[config.mk]
export PLATFORM = asap7
export DESIGN_NAME = song_sequencer_flat
export DESIGN_NICKNAME = d
export VERILOG_FILES = /design/src/rtl/song_sequencer_if.sv /design/src/rtl/song_sequencer.sv /design/src/flat_wrapper.sv
export SDC_FILE = /design/constraint.sdc
export NUM_CORES = 1
export LEC_CHECK = 0
export ABC_AREA = 0
export CELL_PAD_IN_SITES_DETAIL_PLACEMENT = 1
export CELL_PAD_IN_SITES_GLOBAL_PLACEMENT = 2
export CORE_MARGIN = 0.5
export CORE_UTILIZATION = 44
export CORNER = WC
export DETAILED_ROUTE_END_ITERATION = 8
export DONT_BUFFER_PORTS = 1
export GPL_TIMING_DRIVEN = 1
export HOLD_SLACK_MARGIN = 12.0
export PLACE_DENSITY = 0.9
export SLEW_MARGIN = 20
export SYNTH_ARGS = -nofsm -noshare
export SYNTH_HDL_FRONTEND = slang
export SYNTH_SLANG_ARGS = --single-unit
[constraint.sdc]
# times in ps, capacitances in fF
create_clock -name clk -period 1260 [get_ports clk]
set_input_delay 63 -clock clk [delete_from_list [all_inputs] [get_ports clk]]
set_output_delay 63 -clock clk [all_outputs]
set_load 3 [all_outputs]
[src/rtl/song_sequencer_if.sv]
`default_nettype none
// ============================================================================
// Module   : song_sequencer_if
// Purpose  : Bundles the user controls, beat tick, song ROM port and the
//            voice-bank dispatch port of the song sequencer.
// Revision : 1.0 - initial release
// ============================================================================
interface song_sequencer_if #(
    parameter int NUM_VOICES = 3,
    parameter int SONG_LEN   = 32
) ();
    localparam int c_addr_w = 2 + $clog2(SONG_LEN);

    logic                  play;
    logic [1:0]            song;
    logic                  beat;
    logic [c_addr_w-1:0]   rom_addr;
    logic [15:0]           rom_dout;
    logic [5:0]            note_out;
    logic [5:0]            duration_out;
    logic [2:0]            meta_out;
    logic [NUM_VOICES-1:0] voice_load;
    logic                  busy;
    logic                  song_done;

    // Sequencer side
    modport master (
        input  play, song, beat, rom_dout,
        output rom_addr, note_out, duration_out, meta_out, voice_load,
               busy, song_done
    );

    // Controls, ROM and voice bank side
    modport slave (
        output play, song, beat, rom_dout,
        input  rom_addr, note_out, duration_out, meta_out, voice_load,
               busy, song_done
    );
endinterface
`default_nettype wire

[src/rtl/song_sequencer.sv]
`default_nettype none
// ============================================================================
// Module   : song_sequencer
// Purpose  : Walks one song of the song ROM, splits entries into chord groups,
//            dispatches notes to the voices and holds each group for its
//            duration in beat ticks.
// Revision : 1.0 - initial release
// ============================================================================
module song_sequencer #(
    parameter int NUM_VOICES = 3,
    parameter int SONG_LEN   = 32
) (
    input  logic             clk,
    input  logic             reset,
    song_sequencer_if.master bus
);
    localparam int c_idx_w = $clog2(SONG_LEN);
    localparam int c_vp_w  = $clog2(NUM_VOICES + 1);
    localparam logic [c_idx_w-1:0] c_last_idx   = c_idx_w'(SONG_LEN - 1);
    localparam logic [c_idx_w-1:0] c_idx_one    = c_idx_w'(1);
    localparam logic [c_vp_w-1:0]  c_num_voices = c_vp_w'(NUM_VOICES);
    localparam logic [c_vp_w-1:0]  c_vp_one     = c_vp_w'(1);

    typedef enum logic [2:0] {
        ST_IDLE     = 3'd0,
        ST_FETCH    = 3'd1,
        ST_DISPATCH = 3'd2,
        ST_WAIT_DUR = 3'd3,
        ST_DONE     = 3'd4
    } state_t;

    state_t                r_state, w_state_d;
    logic [1:0]            r_song_q, w_song_d;
    logic [c_idx_w-1:0]    r_idx, w_idx_d;
    logic [c_vp_w-1:0]     r_vp, w_vp_d;
    logic [5:0]            r_dur_cnt, w_dur_d;
    logic                  r_play_q;
    logic [c_idx_w+1:0]    r_rom_addr;
    logic [5:0]            r_note, r_duration;
    logic [2:0]            r_meta;
    logic [NUM_VOICES-1:0] r_voice_load;
    logic                  r_song_done, w_song_done_d;
    logic                  w_load;

    // ROM word fields
    logic       w_adv;
    logic [5:0] w_note, w_dur;
    logic [2:0] w_meta;
    logic       w_last;

    assign w_adv  = bus.rom_dout[15];
    assign w_note = bus.rom_dout[14:9];
    assign w_dur  = bus.rom_dout[8:3];
    assign w_meta = bus.rom_dout[2:0];
    assign w_last = (r_idx == c_last_idx);

    // Next-state logic: song change first, then start/pause, then per-state flow
    always_comb begin
        w_state_d     = r_state;
        w_song_d      = r_song_q;
        w_idx_d       = r_idx;
        w_vp_d        = r_vp;
        w_dur_d       = r_dur_cnt;
        w_load        = 1'b0;
        w_song_done_d = 1'b0;
        if (r_state != ST_IDLE && bus.song != r_song_q) begin
            // Restart on the newly selected song, even while paused
            w_song_d  = bus.song;
            w_idx_d   = '0;
            w_vp_d    = '0;
            w_state_d = ST_FETCH;
        end else if (r_state == ST_IDLE) begin
            if (bus.play && !r_play_q) begin
                w_song_d  = bus.song;
                w_idx_d   = '0;
                w_vp_d    = '0;
                w_state_d = ST_FETCH;
            end
        end else if (bus.play) begin
            case (r_state)
                ST_FETCH: w_state_d = ST_DISPATCH;
                ST_DISPATCH: begin
                    // Notes beyond the last voice are dropped; vp saturates
                    if (w_note != 6'd0 && r_vp < c_num_voices) begin
                        w_load = 1'b1;
                        w_vp_d = r_vp + c_vp_one;
                    end
                    if (w_adv || w_last) begin
                        w_dur_d   = w_adv ? w_dur : 6'd0;
                        w_state_d = ST_WAIT_DUR;
                    end else begin
                        w_idx_d   = r_idx + c_idx_one;
                        w_state_d = ST_FETCH;
                    end
                end
                ST_WAIT_DUR: begin
                    if (r_dur_cnt == 6'd0) begin
                        w_vp_d = '0;
                        if (w_last) begin
                            w_state_d = ST_DONE;
                        end else begin
                            w_idx_d   = r_idx + c_idx_one;
                            w_state_d = ST_FETCH;
                        end
                    end else if (bus.beat) begin
                        w_dur_d = r_dur_cnt - 6'd1;
                    end
                end
                ST_DONE: begin
                    w_song_done_d = 1'b1;
                    w_idx_d       = '0;
                    w_state_d     = ST_IDLE;
                end
                default: w_state_d = ST_IDLE;
            endcase
        end
    end

    // State, counters and registered outputs
    always_ff @(posedge clk) begin
        if (reset) begin
            r_state      <= ST_IDLE;
            r_song_q     <= '0;
            r_idx        <= '0;
            r_vp         <= '0;
            r_dur_cnt    <= '0;
            r_play_q     <= 1'b0;
            r_rom_addr   <= '0;
            r_note       <= '0;
            r_duration   <= '0;
            r_meta       <= '0;
            r_voice_load <= '0;
            r_song_done  <= 1'b0;
        end else begin
            r_state      <= w_state_d;
            r_song_q     <= w_song_d;
            r_idx        <= w_idx_d;
            r_vp         <= w_vp_d;
            r_dur_cnt    <= w_dur_d;
            r_play_q     <= bus.play;
            r_song_done  <= w_song_done_d;
            r_voice_load <= w_load ? (NUM_VOICES'(1) << r_vp) : '0;
            if (w_load) begin
                r_note     <= w_note;
                r_duration <= w_dur;
                r_meta     <= w_meta;
            end
            // Address changes only on the edge entering FETCH
            if (w_state_d == ST_FETCH) begin
                r_rom_addr <= {w_song_d, w_idx_d};
            end
        end
    end

    assign bus.rom_addr     = r_rom_addr;
    assign bus.note_out     = r_note;
    assign bus.duration_out = r_duration;
    assign bus.meta_out     = r_meta;
    assign bus.voice_load   = r_voice_load;
    assign bus.song_done    = r_song_done;
    assign bus.busy         = (r_state != ST_IDLE);
endmodule
`default_nettype wire

[src/flat_wrapper.sv]
// flat-port wrapper written by rule: the top's interface ports become plain ports
module song_sequencer_flat 
#(
    parameter int NUM_VOICES = 3,
    parameter int SONG_LEN   = 32
)
  (clk, reset, bus_play, bus_song, bus_beat, bus_rom_dout, bus_rom_addr, bus_note_out, bus_duration_out, bus_meta_out, bus_voice_load, bus_busy, bus_song_done);
  song_sequencer_if #(.NUM_VOICES(NUM_VOICES), .SONG_LEN(SONG_LEN)) bus_i ();
  input  logic clk;
  input  logic reset;
  input wire logic [$bits(bus_i.play)-1:0] bus_play;
  input wire logic [$bits(bus_i.song)-1:0] bus_song;
  input wire logic [$bits(bus_i.beat)-1:0] bus_beat;
  input wire logic [$bits(bus_i.rom_dout)-1:0] bus_rom_dout;
  output wire logic [$bits(bus_i.rom_addr)-1:0] bus_rom_addr;
  output wire logic [$bits(bus_i.note_out)-1:0] bus_note_out;
  output wire logic [$bits(bus_i.duration_out)-1:0] bus_duration_out;
  output wire logic [$bits(bus_i.meta_out)-1:0] bus_meta_out;
  output wire logic [$bits(bus_i.voice_load)-1:0] bus_voice_load;
  output wire logic [$bits(bus_i.busy)-1:0] bus_busy;
  output wire logic [$bits(bus_i.song_done)-1:0] bus_song_done;
  assign bus_i.play = bus_play;
  assign bus_i.song = bus_song;
  assign bus_i.beat = bus_beat;
  assign bus_i.rom_dout = bus_rom_dout;
  assign bus_rom_addr = bus_i.rom_addr;
  assign bus_note_out = bus_i.note_out;
  assign bus_duration_out = bus_i.duration_out;
  assign bus_meta_out = bus_i.meta_out;
  assign bus_voice_load = bus_i.voice_load;
  assign bus_busy = bus_i.busy;
  assign bus_song_done = bus_i.song_done;
  song_sequencer #(.NUM_VOICES(NUM_VOICES), .SONG_LEN(SONG_LEN)) u_core (.clk(clk), .reset(reset), .bus(bus_i));
endmodule
# After elaboration in Yosys (flattened, before gate mapping)

Index checks and enable logic that the tools add are counted.

Register bits: 45
Input bits: 22
Output and inout port bits: 27
Logic and storage cells: 87

$add $sub $neg: 3
Magnitude comparators: 1
Equality and inequality tests: 13
Shift-type cells: 1
Muxes and demuxes: 36
Bitwise operators: 4
Reduce and logical (&&, ||, !) cells: 17

Operators by type and width:

| operator              | count |
|---|---|
| $mux W5               | 7 |
| $mux W6               | 4 |
| $mux W2               | 9 |
| $mux W3               | 6 |
| $pmux W5 S3           | 1 |
| $pmux W6 S2           | 1 |
| $pmux W3 S3           | 1 |
| $reduce_and A7 Y1     | 1 |
| $eq A3 B1 Y1 const B  | 2 |
| $eq A3 B2 Y1 const B  | 2 |
| $logic_not A6 Y1      | 1 |
| $mux W1               | 6 |
| $ne A2 B2 Y1 const B  | 3 |
| $ne A3 B1 Y1 const B  | 2 |
| $reduce_bool A3 Y1    | 2 |
| $reduce_bool A6 Y1    | 1 |
| $sub A6 B1 Y6 const B | 1 |
| $add A5 B1 Y5 const B | 1 |
| $eq A5 B5 Y1 const B  | 1 |
| $reduce_and A5 Y1     | 1 |
| $not A1 Y1            | 4 |
| $pmux W2 S2           | 1 |
| $reduce_bool A2 Y1    | 2 |
| $reduce_or A2 Y1      | 2 |
| other kinds (11)      | 13 |

# Depth between registers and ports, before layout

Gate-level depths: netlist of the first run.

Depth in word-level cells: 9
Mapped depth: 10

# Worst setup path after synthesis of the first run

Ideal clock, no wire load.

Path type: flip-flop to flip-flop
Start point: reg u_core.r_idx[1]
End point: reg u_core.r_rom_addr[0], in the netlist u_core.bus.rom_addr[0]
Arrival time: 474.0 ps
Required time: 1231.5 ps
Path slack: 757.5 ps
Cell stages (with the launch flop): 9
Path buffers: 2
Clock period less this slack: 502.5 ps
Cell sequence: DFFHQNx1 OR5x1 BUFx6f OR5x1 AO221x1 OA211x2 BUFx6f NOR2x2 OA22x2

Word-level cells in the longest chain between the ends: 8

Ends and longest elaborated chain:

| element                                       | RTL line                                   | source |
|---|---|---|
| start, declared                               | song_sequencer.sv:34                       | `logic [c_idx_w-1:0] r_idx, w_idx_d;` |
| start signal, assigned                        | song_sequencer.sv:137                      | `r_idx <= w_idx_d;` |
| $eq A5 B5 Y1 (*)                              | song_sequencer.sv:55                       | `assign w_last = (r_idx == c_last_idx);` |
| $mux W3 or $logic_or A1 B1 Y1 (tied branches) | song_sequencer.sv:99, song_sequencer.sv:88 |  |
| $mux W3 or $mux W2 (tied branches)            | song_sequencer.sv:97, song_sequencer.sv:88 |  |
| $pmux W3 S3                                   | song_sequencer.sv:80                       | `case (r_state)` |
| $mux W3                                       | song_sequencer.sv:79                       | `end else if (bus.play) begin` |
| $mux W3                                       | song_sequencer.sv:72                       | `end else if (r_state == ST_IDLE) begin` |
| $mux W3                                       | song_sequencer.sv:66                       | `if (r_state != ST_IDLE && bus.song != r_song_q) begin` |
| $eq A3 B1 Y1                                  | song_sequencer.sv:149                      | `if (w_state_d == ST_FETCH) begin` |
| end signal, assigned                          | song_sequencer.sv:150                      | `r_rom_addr <= {w_song_d, w_idx_d};` |
| end, declared                                 | song_sequencer.sv:38                       | `logic [c_idx_w+1:0] r_rom_addr;` |

Mark *: on every way between the ends. The rest lies on a longest branch, timed or not.
A chain may end at the register's enable or synchronous reset.

# Worst setup path after layout of the first run

Start point: reg u_core.r_state[0]
End point: reg u_core.r_rom_addr[4], in the netlist u_core.bus.rom_addr[4]

RTL lines:

| element                 | RTL line              | source |
|---|---|---|
| start, declared         | song_sequencer.sv:32  | `state_t r_state, w_state_d;` |
| start signal, assigned  | song_sequencer.sv:135 | `r_state <= w_state_d;` |
| $reduce_bool A3 Y1 (*)  | -                     |  |
| net bus_busy            | flat_wrapper.sv:20    | `output wire logic [$bits(bus_i.busy)-1:0] bus_busy;` |
| $logic_and A1 B1 Y1 (*) | song_sequencer.sv:66  |  |
| $mux W3                 | song_sequencer.sv:66  |  |
| $eq A3 B1 Y1            | song_sequencer.sv:149 |  |

Mark *: on every way through the listed nets, which the timed path passes. The rest lies on a longest branch.

==> results.md, run 1 <==
STA:
- The setup TNS is 0 ps.
- The ratio of final minimum period to clock period is 46.0%.
- The shortest clock period the worst path allows after layout is 579 ps.
- The final max-slew violation count is 0.
- Static timing analysis puts the maximum clock frequency at 1730 MHz.
- The number of hold-slack violations in the final timing report is 0.
- The actual slew at the worst max-slew pin is 196 ps.
- The post-layout worst setup margin is 681 ps.
- The relative slew slack is 38.9%.
- For the final database, setup skew stands at 9.01 ps.
- The number of failing setup endpoints in the final timing report is 0.
- Setup repair after global routing left no endpoint under its margin.

Setup path:
- The highest net fanout along the worst path is 14.
- Traced cell by cell, the critical path runs through AND3x1 > INVx4 > AO21x1 > AO221x1 > OA211x2 > NOR2x2 > OA22x2.
- The register-to-register setup slack is 681 ps.
- The critical path startpoint category is a register.
- The element type at the critical path end is a register.
- At the worst endpoint, the required time is 1321 ps.
- For the worst setup path, the data arrival time is 640 ps.
- The kind of critical path is register to register.
- The slowest stage cell on the critical path is DFFHQNx1_ASAP7_75t_R.
- For this run, the slowest stage of the critical path takes 157 ps.

Synth:
- The most used standard cell by instance count after synthesis is DFFHQNx1_ASAP7_75t_R.
- The cell area that synthesis handed to floorplanning was 39.0 sq um.
- After synthesis, the cell types taking the most area are DFFHQNx1_ASAP7_75t_R (34%), OA211x2_ASAP7_75t_R (6.3%), NAND2x1_ASAP7_75t_R (5.8%).
- The synthesized net count is 332.
- The top-area cell type share of the netlist area is 33.7%.
- The main flop type after synthesis is DFFHQNx1_ASAP7_75t_R.
- For this run, the number of Yosys warnings is 1.
- Synthesis inferred 45 register bits.
- The cell count after synthesis came out at 310.
- The proportion of synthesized chip area in sequential cells is 33.7%.
- Counting distinct cell types in the post-synthesis netlist gives 39.
- Ranked by instance count, the synthesized netlist is headed by DFFHQNx1_ASAP7_75t_R (45), INVx1_ASAP7_75t_R (40), NAND2x1_ASAP7_75t_R (26), BUFx2_ASAP7_75t_R (25), OA211x2_ASAP7_75t_R (21).
- The share of synthesized flip-flops with an asynchronous set or reset is 0%.
- The post-synthesis area per instance is 0.126 sq um.
- Summed over all instances, the cell type with the most area after synthesis is DFFHQNx1_ASAP7_75t_R.

Clock network:
- In this run the number of H-tree levels came out at 2.
- In this run, post-CTS repair resized a total of 0 instances.
- The clock net in this run drives a total of 45 sinks.
- Buffers inserted during clock tree synthesis total 5.
- After clock tree synthesis, the clock-pin slew on the worst setup and hold paths is 63 ps.
- The root buffer cell is BUFx2_ASAP7_75t_R.
- The later pin in the worst-skew pair is clocked with a latency of 83 ps.
- TritonCTS built the clock tree.
- The setup fix buffers added after clock tree synthesis is 0.
- In this run the deepest clock path goes through 2 buffers.

Global route:
- The total overflow reported by the global router is 0.
- Entering global routing, the biggest net connects 32 pins.
- The combined global-route utilization of all metal layers is 8.67%.
- The via count of the first global-routing pass was 2637.
- The global-route wire length before repair is 1.23 mm.

Route:
- The average wire length per cell after detail routing is 1.99 um.
- The detailed router finished its first iteration with 67 violations.
- The final wirelength is 766 um.
- The post-route DRC violation count is 0.
- The detail route stage leaves a number of antenna-violating nets equal to 0.
- Dividing the detail-routed via count by the number of cells gives 6.94.
- For this run, the detailed router's first-pass iteration total came to 4.
- The routed via count is 2666.

Layout:
- Of the cells placed in the final design, the portion with a size suffix greater than 1 is 34.2%.
- The filler cells instantiated in the layout total 575.
- The area occupied by multi-input gates is 20.7 sq um.
- The filler-free cell count of the finished design is 384.
- The sequential cells in the finished layout cover a total of 13.1 sq um.
- The antenna cell count is 0.
- The net count of the finished layout is 338.
- The area growth from synthesis to final layout is 4.83%.

Floorplanning:
- The floorplan step defined a die boundary enclosing 108 sq um.
- From left edge to right edge, the die measures 10.4 um.
- The die height is 10.4 um.
- The number of top-level design ports is 49.
- The area of the core is 85.8 sq um.
- The row count is 34.
- Once the floorplan was initialized, standard cells occupied 45.4% of the core.

Run status:
- The flow ran to the end, and the final reports show no timing, DRC or antenna violations.

Job:
- Across the run, the number of max-cap violations was 0.

Place:
- After detailed placement, the design holds a cell count of 343.
- The global placer's final weighted congestion is 0.516.
- During placement, the flow inserted port buffers numbering 0.
- OpenSTA, run right after detailed placement, puts the worst setup slack at 695 ps.
- The post-detailed-placement half-perimeter wirelength is 552 um.

Power:
- The power per cell area is 1530 nW/um^2.
- Power comes to 0.0626 mW.
- IR analysis of the VDD net gives a maximum drop of 0.000419 V.
- The static power due to leakage is 511 nW.

Hold path:
- The class of the tightest hold or removal check is input port to register.
per-stage QoR:
step	area [sq um]	hold slack [ps]	util [%]
floorplan	39.0	82.5	-
global placement	37.6	57.3	43.9
detailed placement	37.6	57.8	43.9
CTS	39.9	13.0	46.5
global route	40.9	12.6	47.6
finish	40.9	15.5	47.6
sequential cells by signal (all words and copies together), names as in the netlist:
register                 cells
u_core.r_song_q              2
u_core.r_vp                  2
u_core.r_dur_cnt             6
u_core.r_state               3
u_core.bus.song_done         1
u_core.bus.duration_out      6
u_core.bus.rom_addr          7
u_core.bus.voice_load        3
u_core.r_play_q              1
u_core.bus.note_out          6
u_core.r_idx                 5
u_core.bus.meta_out          3
kinds of logic after synthesis:
logic type	Yosys count	share of synthesized area [%]
buffers and inverters	76	13.2
xor gates and xnor gates	4	1.65
and+or+nand+nor	105	26.0
AOI/OAI and AO/OA	80	25.4
DFF	45	33.7
report_power, final:
group          switching (mW)  internal (mW)  total [mW]
clock                  0.0104        0.00609      0.0165
combinational         0.00557        0.00461      0.0106
sequential           0.000788         0.0346      0.0355
critical path, delay by kind of cell, from the launching register on:
family                 cells  cell delay (ps)
and+or+nand+nor            2              119
buffers and inverters      1               30
DFF                        1              157
AOI/OAI and AO/OA          4              248
layout make-up:
type,count,area share [%]
flip-flops and latches,45,32.1
multi-input cells,189,50.7
clock buffers,6,1.39
inverters,41,4.50
well taps,68,4.85
repair buffers,34,6.28
clock inverters,1,0.178
final timing paths:
kind                                            endpoint  cells past startpoint         startpoint
worst min register to register  u_core.bus.voice_load[0]                      1     u_core.r_vp[1]
worst max register to register    u_core.bus.rom_addr[4]                      7  u_core.r_state[0]
worst max-delay path              u_core.bus.rom_addr[4]                      7  u_core.r_state[0]
worst min-delay path                 u_core.r_dur_cnt[4]                      2              reset
cell usage in the layout, fill, tap and decap left out, types with 3 or more instances in the layout:
cell and n:
AND2x2_ASAP7_75t_R 10, AND3x1_ASAP7_75t_R 17, AND4x1_ASAP7_75t_R 6, AND5x1_ASAP7_75t_R 4
AO21x1_ASAP7_75t_R 13, AO221x1_ASAP7_75t_R 3, AOI21x1_ASAP7_75t_R 10, BUFx2_ASAP7_75t_R 37
DFFHQNx1_ASAP7_75t_R 45, INVx1_ASAP7_75t_R 40, NAND2x1_ASAP7_75t_R 26, NOR2x1_ASAP7_75t_R 14
OA211x2_ASAP7_75t_R 21, OA21x2_ASAP7_75t_R 8, OA22x2_ASAP7_75t_R 6, OA31x2_ASAP7_75t_R 4
OAI21x1_ASAP7_75t_R 5, OR2x2_ASAP7_75t_R 7, OR3x1_ASAP7_75t_R 7, OR4x1_ASAP7_75t_R 3
OR5x1_ASAP7_75t_R 3
metal layers:
layer  wire length (um)  vias to the layer above  part of all wire [%]  track usage [%]
M7                    0                        -                     0                0
M2                  293                     1415                    38             19.4
M3                  367                      145                    48             17.1
M6                    0                        0                     0                0
M4                   70                       44                   9.1             2.85
M1                    -                     1062                     -                -
M5                   34                        0                   4.4             3.07
repair_timing:
item / in CTS / in global routing
setup endpoints to repair: 0 / 0
endpoints found under the hold margin: 39 / 11
hold buffers: 22 / 10
Power figures use the tool's default switching activity.
==> run 2, diff against run 1 <==
Settings changed: ABC_AREA 0 to 1, CORE_UTILIZATION 44 to 40, PLACE_DENSITY 0.9 to 0.85.
Clock period 1260 ps to 550 ps, I/O delays scaled along.
==> results.md, run 2 <==
Layout:
- The number of flip-flops in the largest register is 7 (unchanged).
- The count of fill cells added during filler insertion is 717 (+25%).
- The share of post-route cells with drive strength above 1 is 38.4% (+4.2 points).
- The antenna cell count is 0 (unchanged).
- The core occupancy in the finished layout is 50.5% (+2.8 points).
- The flip-flop and latch area is 13.1 sq um (unchanged).
- The final standard cell area without fillers was 48.2 sq um (+18%).
- In the layout the commonest cells are BUFx2_ASAP7_75t_R (91), INVx1_ASAP7_75t_R (57), DFFHQNx1_ASAP7_75t_R (45).
- The net count of the finished layout was 443 (+31%).
- Relative to the synthesized area, the layout overhead comes to 22.6%.
- The area occupied by multi-input gates is 22.2 sq um (+7.4%).
- The library cell used most frequently in the layout, excluding fill and tap cells, is BUFx2_ASAP7_75t_R.

Synth:
- The most used standard cell by instance count after synthesis is INVx1_ASAP7_75t_R.
- By area the synthesized netlist is led by DFFHQNx1_ASAP7_75t_R (33%), AOI21x1_ASAP7_75t_R (12%), OA21x2_ASAP7_75t_R (9.1%).
- The synthesized net count is 358 (+7.8%).
- The number of synthesized register bits is 45 (unchanged).
- The synthesized netlist cell count is 336 (+8.4%).
- Summed over all instances, the cell type with the most area after synthesis is DFFHQNx1_ASAP7_75t_R.
- The proportion of synthesized chip area in sequential cells is 33.4% (-0.29 points).
- The number of distinct library cell variants in the gate-level netlist after synthesis is 26 (-33%).
- After synthesis, the most frequently instantiated cells are INVx1_ASAP7_75t_R (58), DFFHQNx1_ASAP7_75t_R (45), AOI21x1_ASAP7_75t_R (41), OA21x2_ASAP7_75t_R (35), NOR2x1_ASAP7_75t_R (33).
- The total of warnings raised by yosys is 1 (unchanged).
- The share of synthesized flip-flops with an asynchronous set or reset is 0% (unchanged).
- The netlist area before placement is 39.3 sq um (+0.86%).
- The most used flip-flop cell after synthesis is DFFHQNx1_ASAP7_75t_R.
- The top-area cell type share of the netlist area was 33.4% (-0.29 points).
- The post-synthesis area per instance is 0.117 sq um (-6.9%).

STA:
- The final max-slew violation count is 0 (unchanged).
- The ratio of final minimum period to clock period is 96.1% (+50 points).
- The relative slew slack came to 52.9% (+14 points).
- The number of failing setup endpoints in the final timing report is 0 (unchanged).
- The shortest clock period the worst path allows after layout is 529 ps (-50.6 ps).
- The worst clock skew came to 11.5 ps (+2.50 ps).
- The maximum clock rate is 1890 MHz (+9.6%).
- The actual slew at the worst max-slew pin came to 151 ps (-44.9 ps).
- The setup TNS is 0 ps (unchanged).
- The number of hold-slack violations in the final timing report is 0 (unchanged).
- Setup repair after global routing left no endpoint under its margin.

Floorplanning:
- The number of top-level design ports is 49 (unchanged).
- The width of the die was 10.9 um (+4.8%).
- The starting utilization of the core area came to 41.1% (-4.3 points).
- The die height is 10.9 um (+4.8%).
- The area of the core came to 95.5 sq um (+11%).
- The row count is 36 (+5.9%).
- The overall die area is 119 sq um (+9.9%).

Setup path:
- The critical path startpoint category is a register.
- The number of cells on the worst reg-to-reg path was 10 (+3).
- The highest net fanout along the worst path is 7 (-7).
- The critical path data required time is 617 ps (-704 ps).
- The arrival time of data at the critical path endpoint is 596 ps (-45 ps).
- STA classifies the critical path endpoint as a register.
- The critical path is of the register to register type.

Global route:
- The combined global-route utilization of all metal layers is 9.16% (+0.49 points).
- The total overflow reported by the global router is 0 (unchanged).
- The maximum number of pins on one net before global-route repair is 18 (-44%).
- The via count of the first global-routing pass came to 3014 (+14%).
- The global-route wire length before repair is 1.43 mm (+16%).

Clock network:
- The clock insertion delay at the later pin of the skew report came to 89 ps (+6 ps).
- The total number of clock tree sinks is 45 (unchanged).
- The number of CTS-inserted buffers is 5 (unchanged).
- The buffer levels on the longest clock path came to 2 (unchanged).
- The H-tree depth is 2 (unchanged).
- The clock tree from TritonCTS is built.
- The clock transition time at the flip-flop clock pins of the worst setup and hold paths is 75 ps (+11 ps).
- In this run the clock root is driven by a BUFx2_ASAP7_75t_R.

Power:
- The power per cell area is 3510 nW/um^2 (+130%).
- The logic gate share of total power came to 20.6% (+3.7 points).
- The internal portion of total power is 0.118 mW (+160%).
- The net switching fraction of the power was 30.1% (+3.3 points).
- The fraction of power consumed by the clock network is 31.2% (+4.8 points).
- The part of the total power dissipated in sequential elements was 48.2% (-8.5 points).
- The static power due to leakage was 630 nW (+23%).
- The maximum vdd ir drop is 0.00136 V (+220%).
- The switching power summed over all nets came to 0.0508 mW (+200%).

Route:
- The M2 wire length is 346 um (+18%).
- The first-pass iteration count of the detailed router is 2 (-2).
- The number of antenna-violating nets in the routed design is 0 (unchanged).
- The detailed-routed wire length on M3 was 446 um (+22%).
- The final wirelength is 867 um (+13%).
- The via density per instance is 6.10 (-12%).
- The post-route DRC violation count is 0 (unchanged).
- The average wire length per cell after detail routing was 1.76 um (-12%).
- The routed via count is 3012 (+13%).
- The initial DRC count is 41 (-39%).
- The M4 layer wire length in the routed design is 51 um (-27%).

Place:
- The post-detailed-placement half-perimeter wirelength is 614 um (+11%).
- The total cell area at the placement stage was 41.2 sq um (+9.6%).
- The global placer's final weighted congestion is 0.516 (about the same).
- The number of port buffers is 0 (unchanged).

Hold path:
- In this run the worst hold path is classified as input port to register.
- The count of cells along the worst hold path is 5 (+3).

Job:
- The number of max-capacitance violations reported came to 0 (unchanged).

Run status:
- The run finished with clean final reports.
run 2: cell count changes in the layout (fill, tap and decap cells not counted), moves of 7 or more:
cell | previous run | this run
OR2x2_ASAP7_75t_R | 7 | 0
BUFx2_ASAP7_75t_R | 37 | 91
NOR2x1_ASAP7_75t_R | 14 | 32
AND3x1_ASAP7_75t_R | 17 | 10
INVx1_ASAP7_75t_R | 40 | 57
OA211x2_ASAP7_75t_R | 21 | 0
AOI21x1_ASAP7_75t_R | 10 | 41
OAI21x1_ASAP7_75t_R | 5 | 15
OA21x2_ASAP7_75t_R | 8 | 35
run 2: power by group through the flow:
| stage | Combinational (mW) | Sequential, mW | Clock, mW |
|---|---|---|---|
| final | 0.0349 | 0.0815 | 0.0527 |
| after global routing | 0.0369 | 0.0818 | 0.0555 |
| after CTS | 0.0348 | 0.0815 | 0.0535 |
| after detailed placement | 0.0287 | 0.0846 | 0 |
| after global placement | 0.0284 | 0.0846 | 0 |
| after floorplan | 0.0273 | 0.0842 | 0 |
run 2: worst paths after layout:
| kind | start | to | slack [ps] |
|---|---|---|---|
| setup / recovery | u_core.r_state[2] | u_core.r_dur_cnt[4] | 21 |
| setup reg to reg | u_core.r_state[2] | u_core.r_dur_cnt[4] | 21 |
| hold / removal | bus_rom_dout[7] | u_core.r_dur_cnt[4] | 18 |
| hold reg to reg | u_core.r_vp[0] | u_core.bus.voice_load[0] | 94 |
run 2: cells by family (layout without fill, tap and decap cells):
family | Yosys count | count (layout) | share of synthesized area [%]
compound gates | 112 | 112 | 30.7
simple gates | 100 | 100 | 24.0
buf+inv | 75 | 161 | 10.2
flops | 45 | 45 | 33.4
xor+xnor | 4 | 4 | 1.63
run 2: through the flow:
stage               cells  total power [mW]  worst slack (ps)  hold slack (ps)
floorplan             336             0.112              82.2             44.6
finish                494             0.169              21.4             17.9
detailed placement    408             0.113              50.6             22.3
global placement      408             0.113              58.5             21.9
CTS                   489             0.170              15.6             13.5
global route          494             0.174              1.13             12.4
run 2: timing repair:
item	4_1_cts	5_1_grt
gates resized for setup	0	2
hold buffers	73	1
hold endpoints to repair	42	1
endpoints found under the setup margin	0	3
setup buffers	0	4
run 2: worst max-delay path, cell delays in order (launching register included):
cell,delay [ps]
DFFHQNx1_ASAP7_75t_R,126
NAND2x1_ASAP7_75t_R,63
NOR2x1_ASAP7_75t_R,52
AND2x2_ASAP7_75t_R,47
NAND2x1_ASAP7_75t_R,26
NAND2x1_ASAP7_75t_R,22
NOR2x1_ASAP7_75t_R,48
BUFx3_ASAP7_75t_R,55
NAND2x1_ASAP7_75t_R,20
AOI21x1_ASAP7_75t_R,18
BUFx2_ASAP7_75t_R,31
run 2: area by class of cell:
| cell class | count | share of cell area [%] |
|---|---|---|
| well taps | 72 | 4.36 |
| flip-flops and latches | 45 | 27.2 |
| clock buffers | 6 | 1.66 |
| clock inverters | 2 | 0.817 |
| multi-input cells | 216 | 46.1 |
| repair buffers | 89 | 13.7 |
| inverters | 64 | 6.14 |
run 2: metal layers:
layer	track usage [%]	share of wire [%]	up-vias
M1	-	-	1235
M2	20.7	40	1638
M3	19.3	51	106
M4	2.18	5.9	33
M5	1.94	2.7	0
M6	0	0	0
M7	0	0	-
==> run 3, diff against run 2 <==
--- a/config.mk
+++ b/config.mk
@@ -15,2 +15,3 @@
 export DONT_BUFFER_PORTS = 1
+export GPL_ROUTABILITY_DRIVEN = 0
 export GPL_TIMING_DRIVEN = 1
==> constraint.sdc (replaced) <==
# times in ps, capacitances in fF
create_clock -name clk -period 550 [get_ports clk]
set_input_delay 110 -clock clk [delete_from_list [all_inputs] [get_ports clk]]
set_output_delay 110 -clock clk [all_outputs]
set_load 3 [all_outputs]
==> results.md, run 3 (synthesis gave the netlist of run 2 again) <==
Hold path:
- The class of the tightest hold or removal check is input port to register.

Floorplanning:
- The number of top-level design ports is 49 (unchanged).
- The die height is 10.9 um (unchanged).
- The row count was 36 (unchanged).
- The width of the die is 10.9 um (unchanged).
- The area of the core is 95.5 sq um (unchanged).
- The overall die area was 119 sq um (unchanged).
- The starting utilization of the core area came to 41.1% (unchanged).

Job:
- The number of max-capacitance violations reported came to 0 (unchanged).

STA:
- The minimum hold slack is 20.4 ps (+2.51 ps).
- The setup TNS is 0 ps (unchanged).
- The number of hold-slack violations in the final timing report is 0 (unchanged).
- Setup repair after global routing left no endpoint under its margin.
- The ratio of final minimum period to clock period came to 92.4% (-3.7 points).
- The maximum clock rate is 1970 MHz (+4.0%).
- The relative slew slack is 55.7% (+2.7 points).
- The shortest clock period the worst path allows after layout is 508 ps (-20.4 ps).
- The number of failing setup endpoints in the final timing report is 0 (unchanged).
- The final max-slew violation count is 0 (unchanged).
- The worst clock skew is 10.5 ps (-1.01 ps).
- The actual slew at the worst max-slew pin is 142 ps (-8.69 ps).

Route:
- The initial DRC count came to 45 (+9.8%).
- The final wirelength is 778 um (-10%).
- The routed via count is 2690 (-11%).
- The via density per instance is 6.29 (+3.1%).
- The first-pass iteration count of the detailed router is 3 (+1).
- The number of antenna-violating nets in the routed design came to 0 (unchanged).
- The post-route DRC violation count is 0 (unchanged).
- The average wire length per cell after detail routing was 1.82 um (+3.6%).

Layout:
- In the layout the commonest cells are INVx1_ASAP7_75t_R (58), DFFHQNx1_ASAP7_75t_R (45), AOI21x1_ASAP7_75t_R (41).
- The filler-free cell count of the finished design is 428 (-13%).
- The leading cell type in the layout, fill and taps excluded is INVx1_ASAP7_75t_R.
- The area occupied by multi-input gates was 22.2 sq um (-0.26%).
- The flip-flop and latch area is 13.1 sq um (unchanged).
- The number of flip-flops in the largest register is 7 (unchanged).
- The core occupancy in the finished layout is 45.3% (-5.1 points).
- The area growth from synthesis to final layout is 10.2%.
- The antenna cell count was 0 (unchanged).
- The share of post-route cells with drive strength above 1 is 26.4% (-12 points).
- The net count of the finished layout is 377 (-15%).
- The count of fill cells added during filler insertion is 652 (-9.1%).

Global route:
- The global-route wire length before repair is 1.25 mm (-12%).
- The combined global-route utilization of all metal layers is 8.13% (-1.0 points).
- The maximum number of pins on one net before global-route repair is 17 (-1).
- The via count of the first global-routing pass was 2704 (-10%).
- The total overflow reported by the global router is 0 (unchanged).

Place:
- The number of port buffers is 0 (unchanged).
- The cell count after placement is 408 (unchanged).
- The post-detailed-placement half-perimeter wirelength is 618 um (+0.65%).

Clock network:
- The H-tree depth is 2 (unchanged).
- The buffer levels on the longest clock path was 2 (unchanged).
- The number of CTS-inserted buffers is 5 (unchanged).
- The total number of clock tree sinks is 45 (unchanged).
- The clock transition time at the flip-flop clock pins of the worst setup and hold paths was 72 ps (-2 ps).
- TritonCTS built the clock tree.
- The setup fix buffers added after clock tree synthesis came to 0 (unchanged).
- The root buffer cell is BUFx2_ASAP7_75t_R.
- The clock insertion delay at the later pin of the skew report is 87 ps (about the same).

Setup path:
- The arrival time of data at the critical path endpoint is 574 ps (-21 ps).
- The most critical setup path has its startpoint at u_core.r_dur_cnt[0].
- In this run the critical register-to-register path is captured at u_core.r_dur_cnt[4].
- The capture point of the critical path is u_core.r_dur_cnt[4].
- The worst reg2reg path startpoint is u_core.r_dur_cnt[0].
- The number of cells on the worst reg-to-reg path came to 10 (unchanged).
- The worst setup path is captured at a register.
- The critical path startpoint category is a register.
- The worst setup path is of the register to register kind.
- The highest net fanout along the worst path is 7 (unchanged).
- The critical path data required time is 616 ps (about the same).
- The register-to-register setup slack was 42 ps (+20 ps).

Power:
- The static power due to leakage is 540 nW (-14%).
- The power per cell area was 3780 nW/um^2 (+7.7%).
- The maximum vdd ir drop came to 0.00112 V (-17%).
- The post-route total power was 0.164 mW (-3.2%).

Run status:
- The run finished with clean final reports.
## run 3: cell types whose count changed in the layout (fill, tap and decap cells not counted)
cell,change
NOR2x1_ASAP7_75t_R,+1
INVx1_ASAP7_75t_R,+1
BUFx2_ASAP7_75t_R,-66
INVx2_ASAP7_75t_R,-1
NOR2x2_ASAP7_75t_R,-1
## run 3: worst min-delay path by stage
stage / from / end / slack [ps] / cells after the start
floorplan: u_core.r_vp[0] / u_core.bus.voice_load[0] / 88 / 1
global placement: u_core.r_vp[1] / u_core.bus.voice_load[0] / 94 / 1
detailed placement: u_core.r_vp[1] / u_core.bus.voice_load[0] / 95 / 1
CTS: bus_rom_dout[1] / u_core.bus.meta_out[1] / 16 / 1
global route: bus_rom_dout[10] / u_core.bus.note_out[1] / 12 / 1
finish: bus_rom_dout[10] / u_core.bus.note_out[1] / 20 / 1
## run 3: worst max-delay path, stage by stage (launching register included)
cell and delay (ps):
DFFHQNx1_ASAP7_75t_R 120, NAND2x2_ASAP7_75t_R 43, NOR2x1_ASAP7_75t_R 32, NAND2x1_ASAP7_75t_R 31
NOR2x1_ASAP7_75t_R 58, NAND2x1_ASAP7_75t_R 45, NAND2x1_ASAP7_75t_R 21, NOR2x1_ASAP7_75t_R 46
BUFx3_ASAP7_75t_R 54, NAND2x1_ASAP7_75t_R 20, AOI21x1_ASAP7_75t_R 17
## run 3: final cells by class
cell class / count / area share [%]
Multi-Input combinational cell: 216 / 51.2
Clock buffer: 6 / 1.85
Timing Repair Buffer: 23 / 4.11
Tap cell: 72 / 4.85
Inverter: 64 / 6.80
Clock inverter: 2 / 0.909
Sequential cell: 45 / 30.3
## run 3: per-stage QoR
step	instance area [sq um]	setup WS, ps
global route	43.3	22.0
detailed placement	41.2	52.5
floorplan	39.3	82.2
finish	43.3	41.8
global placement	41.2	57.3
CTS	42.5	42.4
## run 3: what timing repair did
action | in CTS | in global routing
resized for setup | 0 | 0
hold buffers | 1 | 11
endpoints found under the hold margin | 6 | 11
## run 3: report_power, final
part	switching [mW]	internal (mW)	leakage, nW
logic	0.0191	0.0105	406
clock network	0.0281	0.0240	18.5
registers	0.00144	0.0799	116
total	0.0486	0.114	540
## run 3: metal layers
layer | share of wire (%) | GRT usage [%] | wire length [um] | up-vias
M2 | 41 | 17.5 | 322 | 1451
M6 | 0 | 0 | 0 | 0
M3 | 49 | 16.9 | 381 | 104
M5 | 3.2 | 2.32 | 25 | 0
M4 | 6.0 | 2.75 | 47 | 32
M1 | - | - | - | 1103
M7 | 0 | 0 | 0 | -
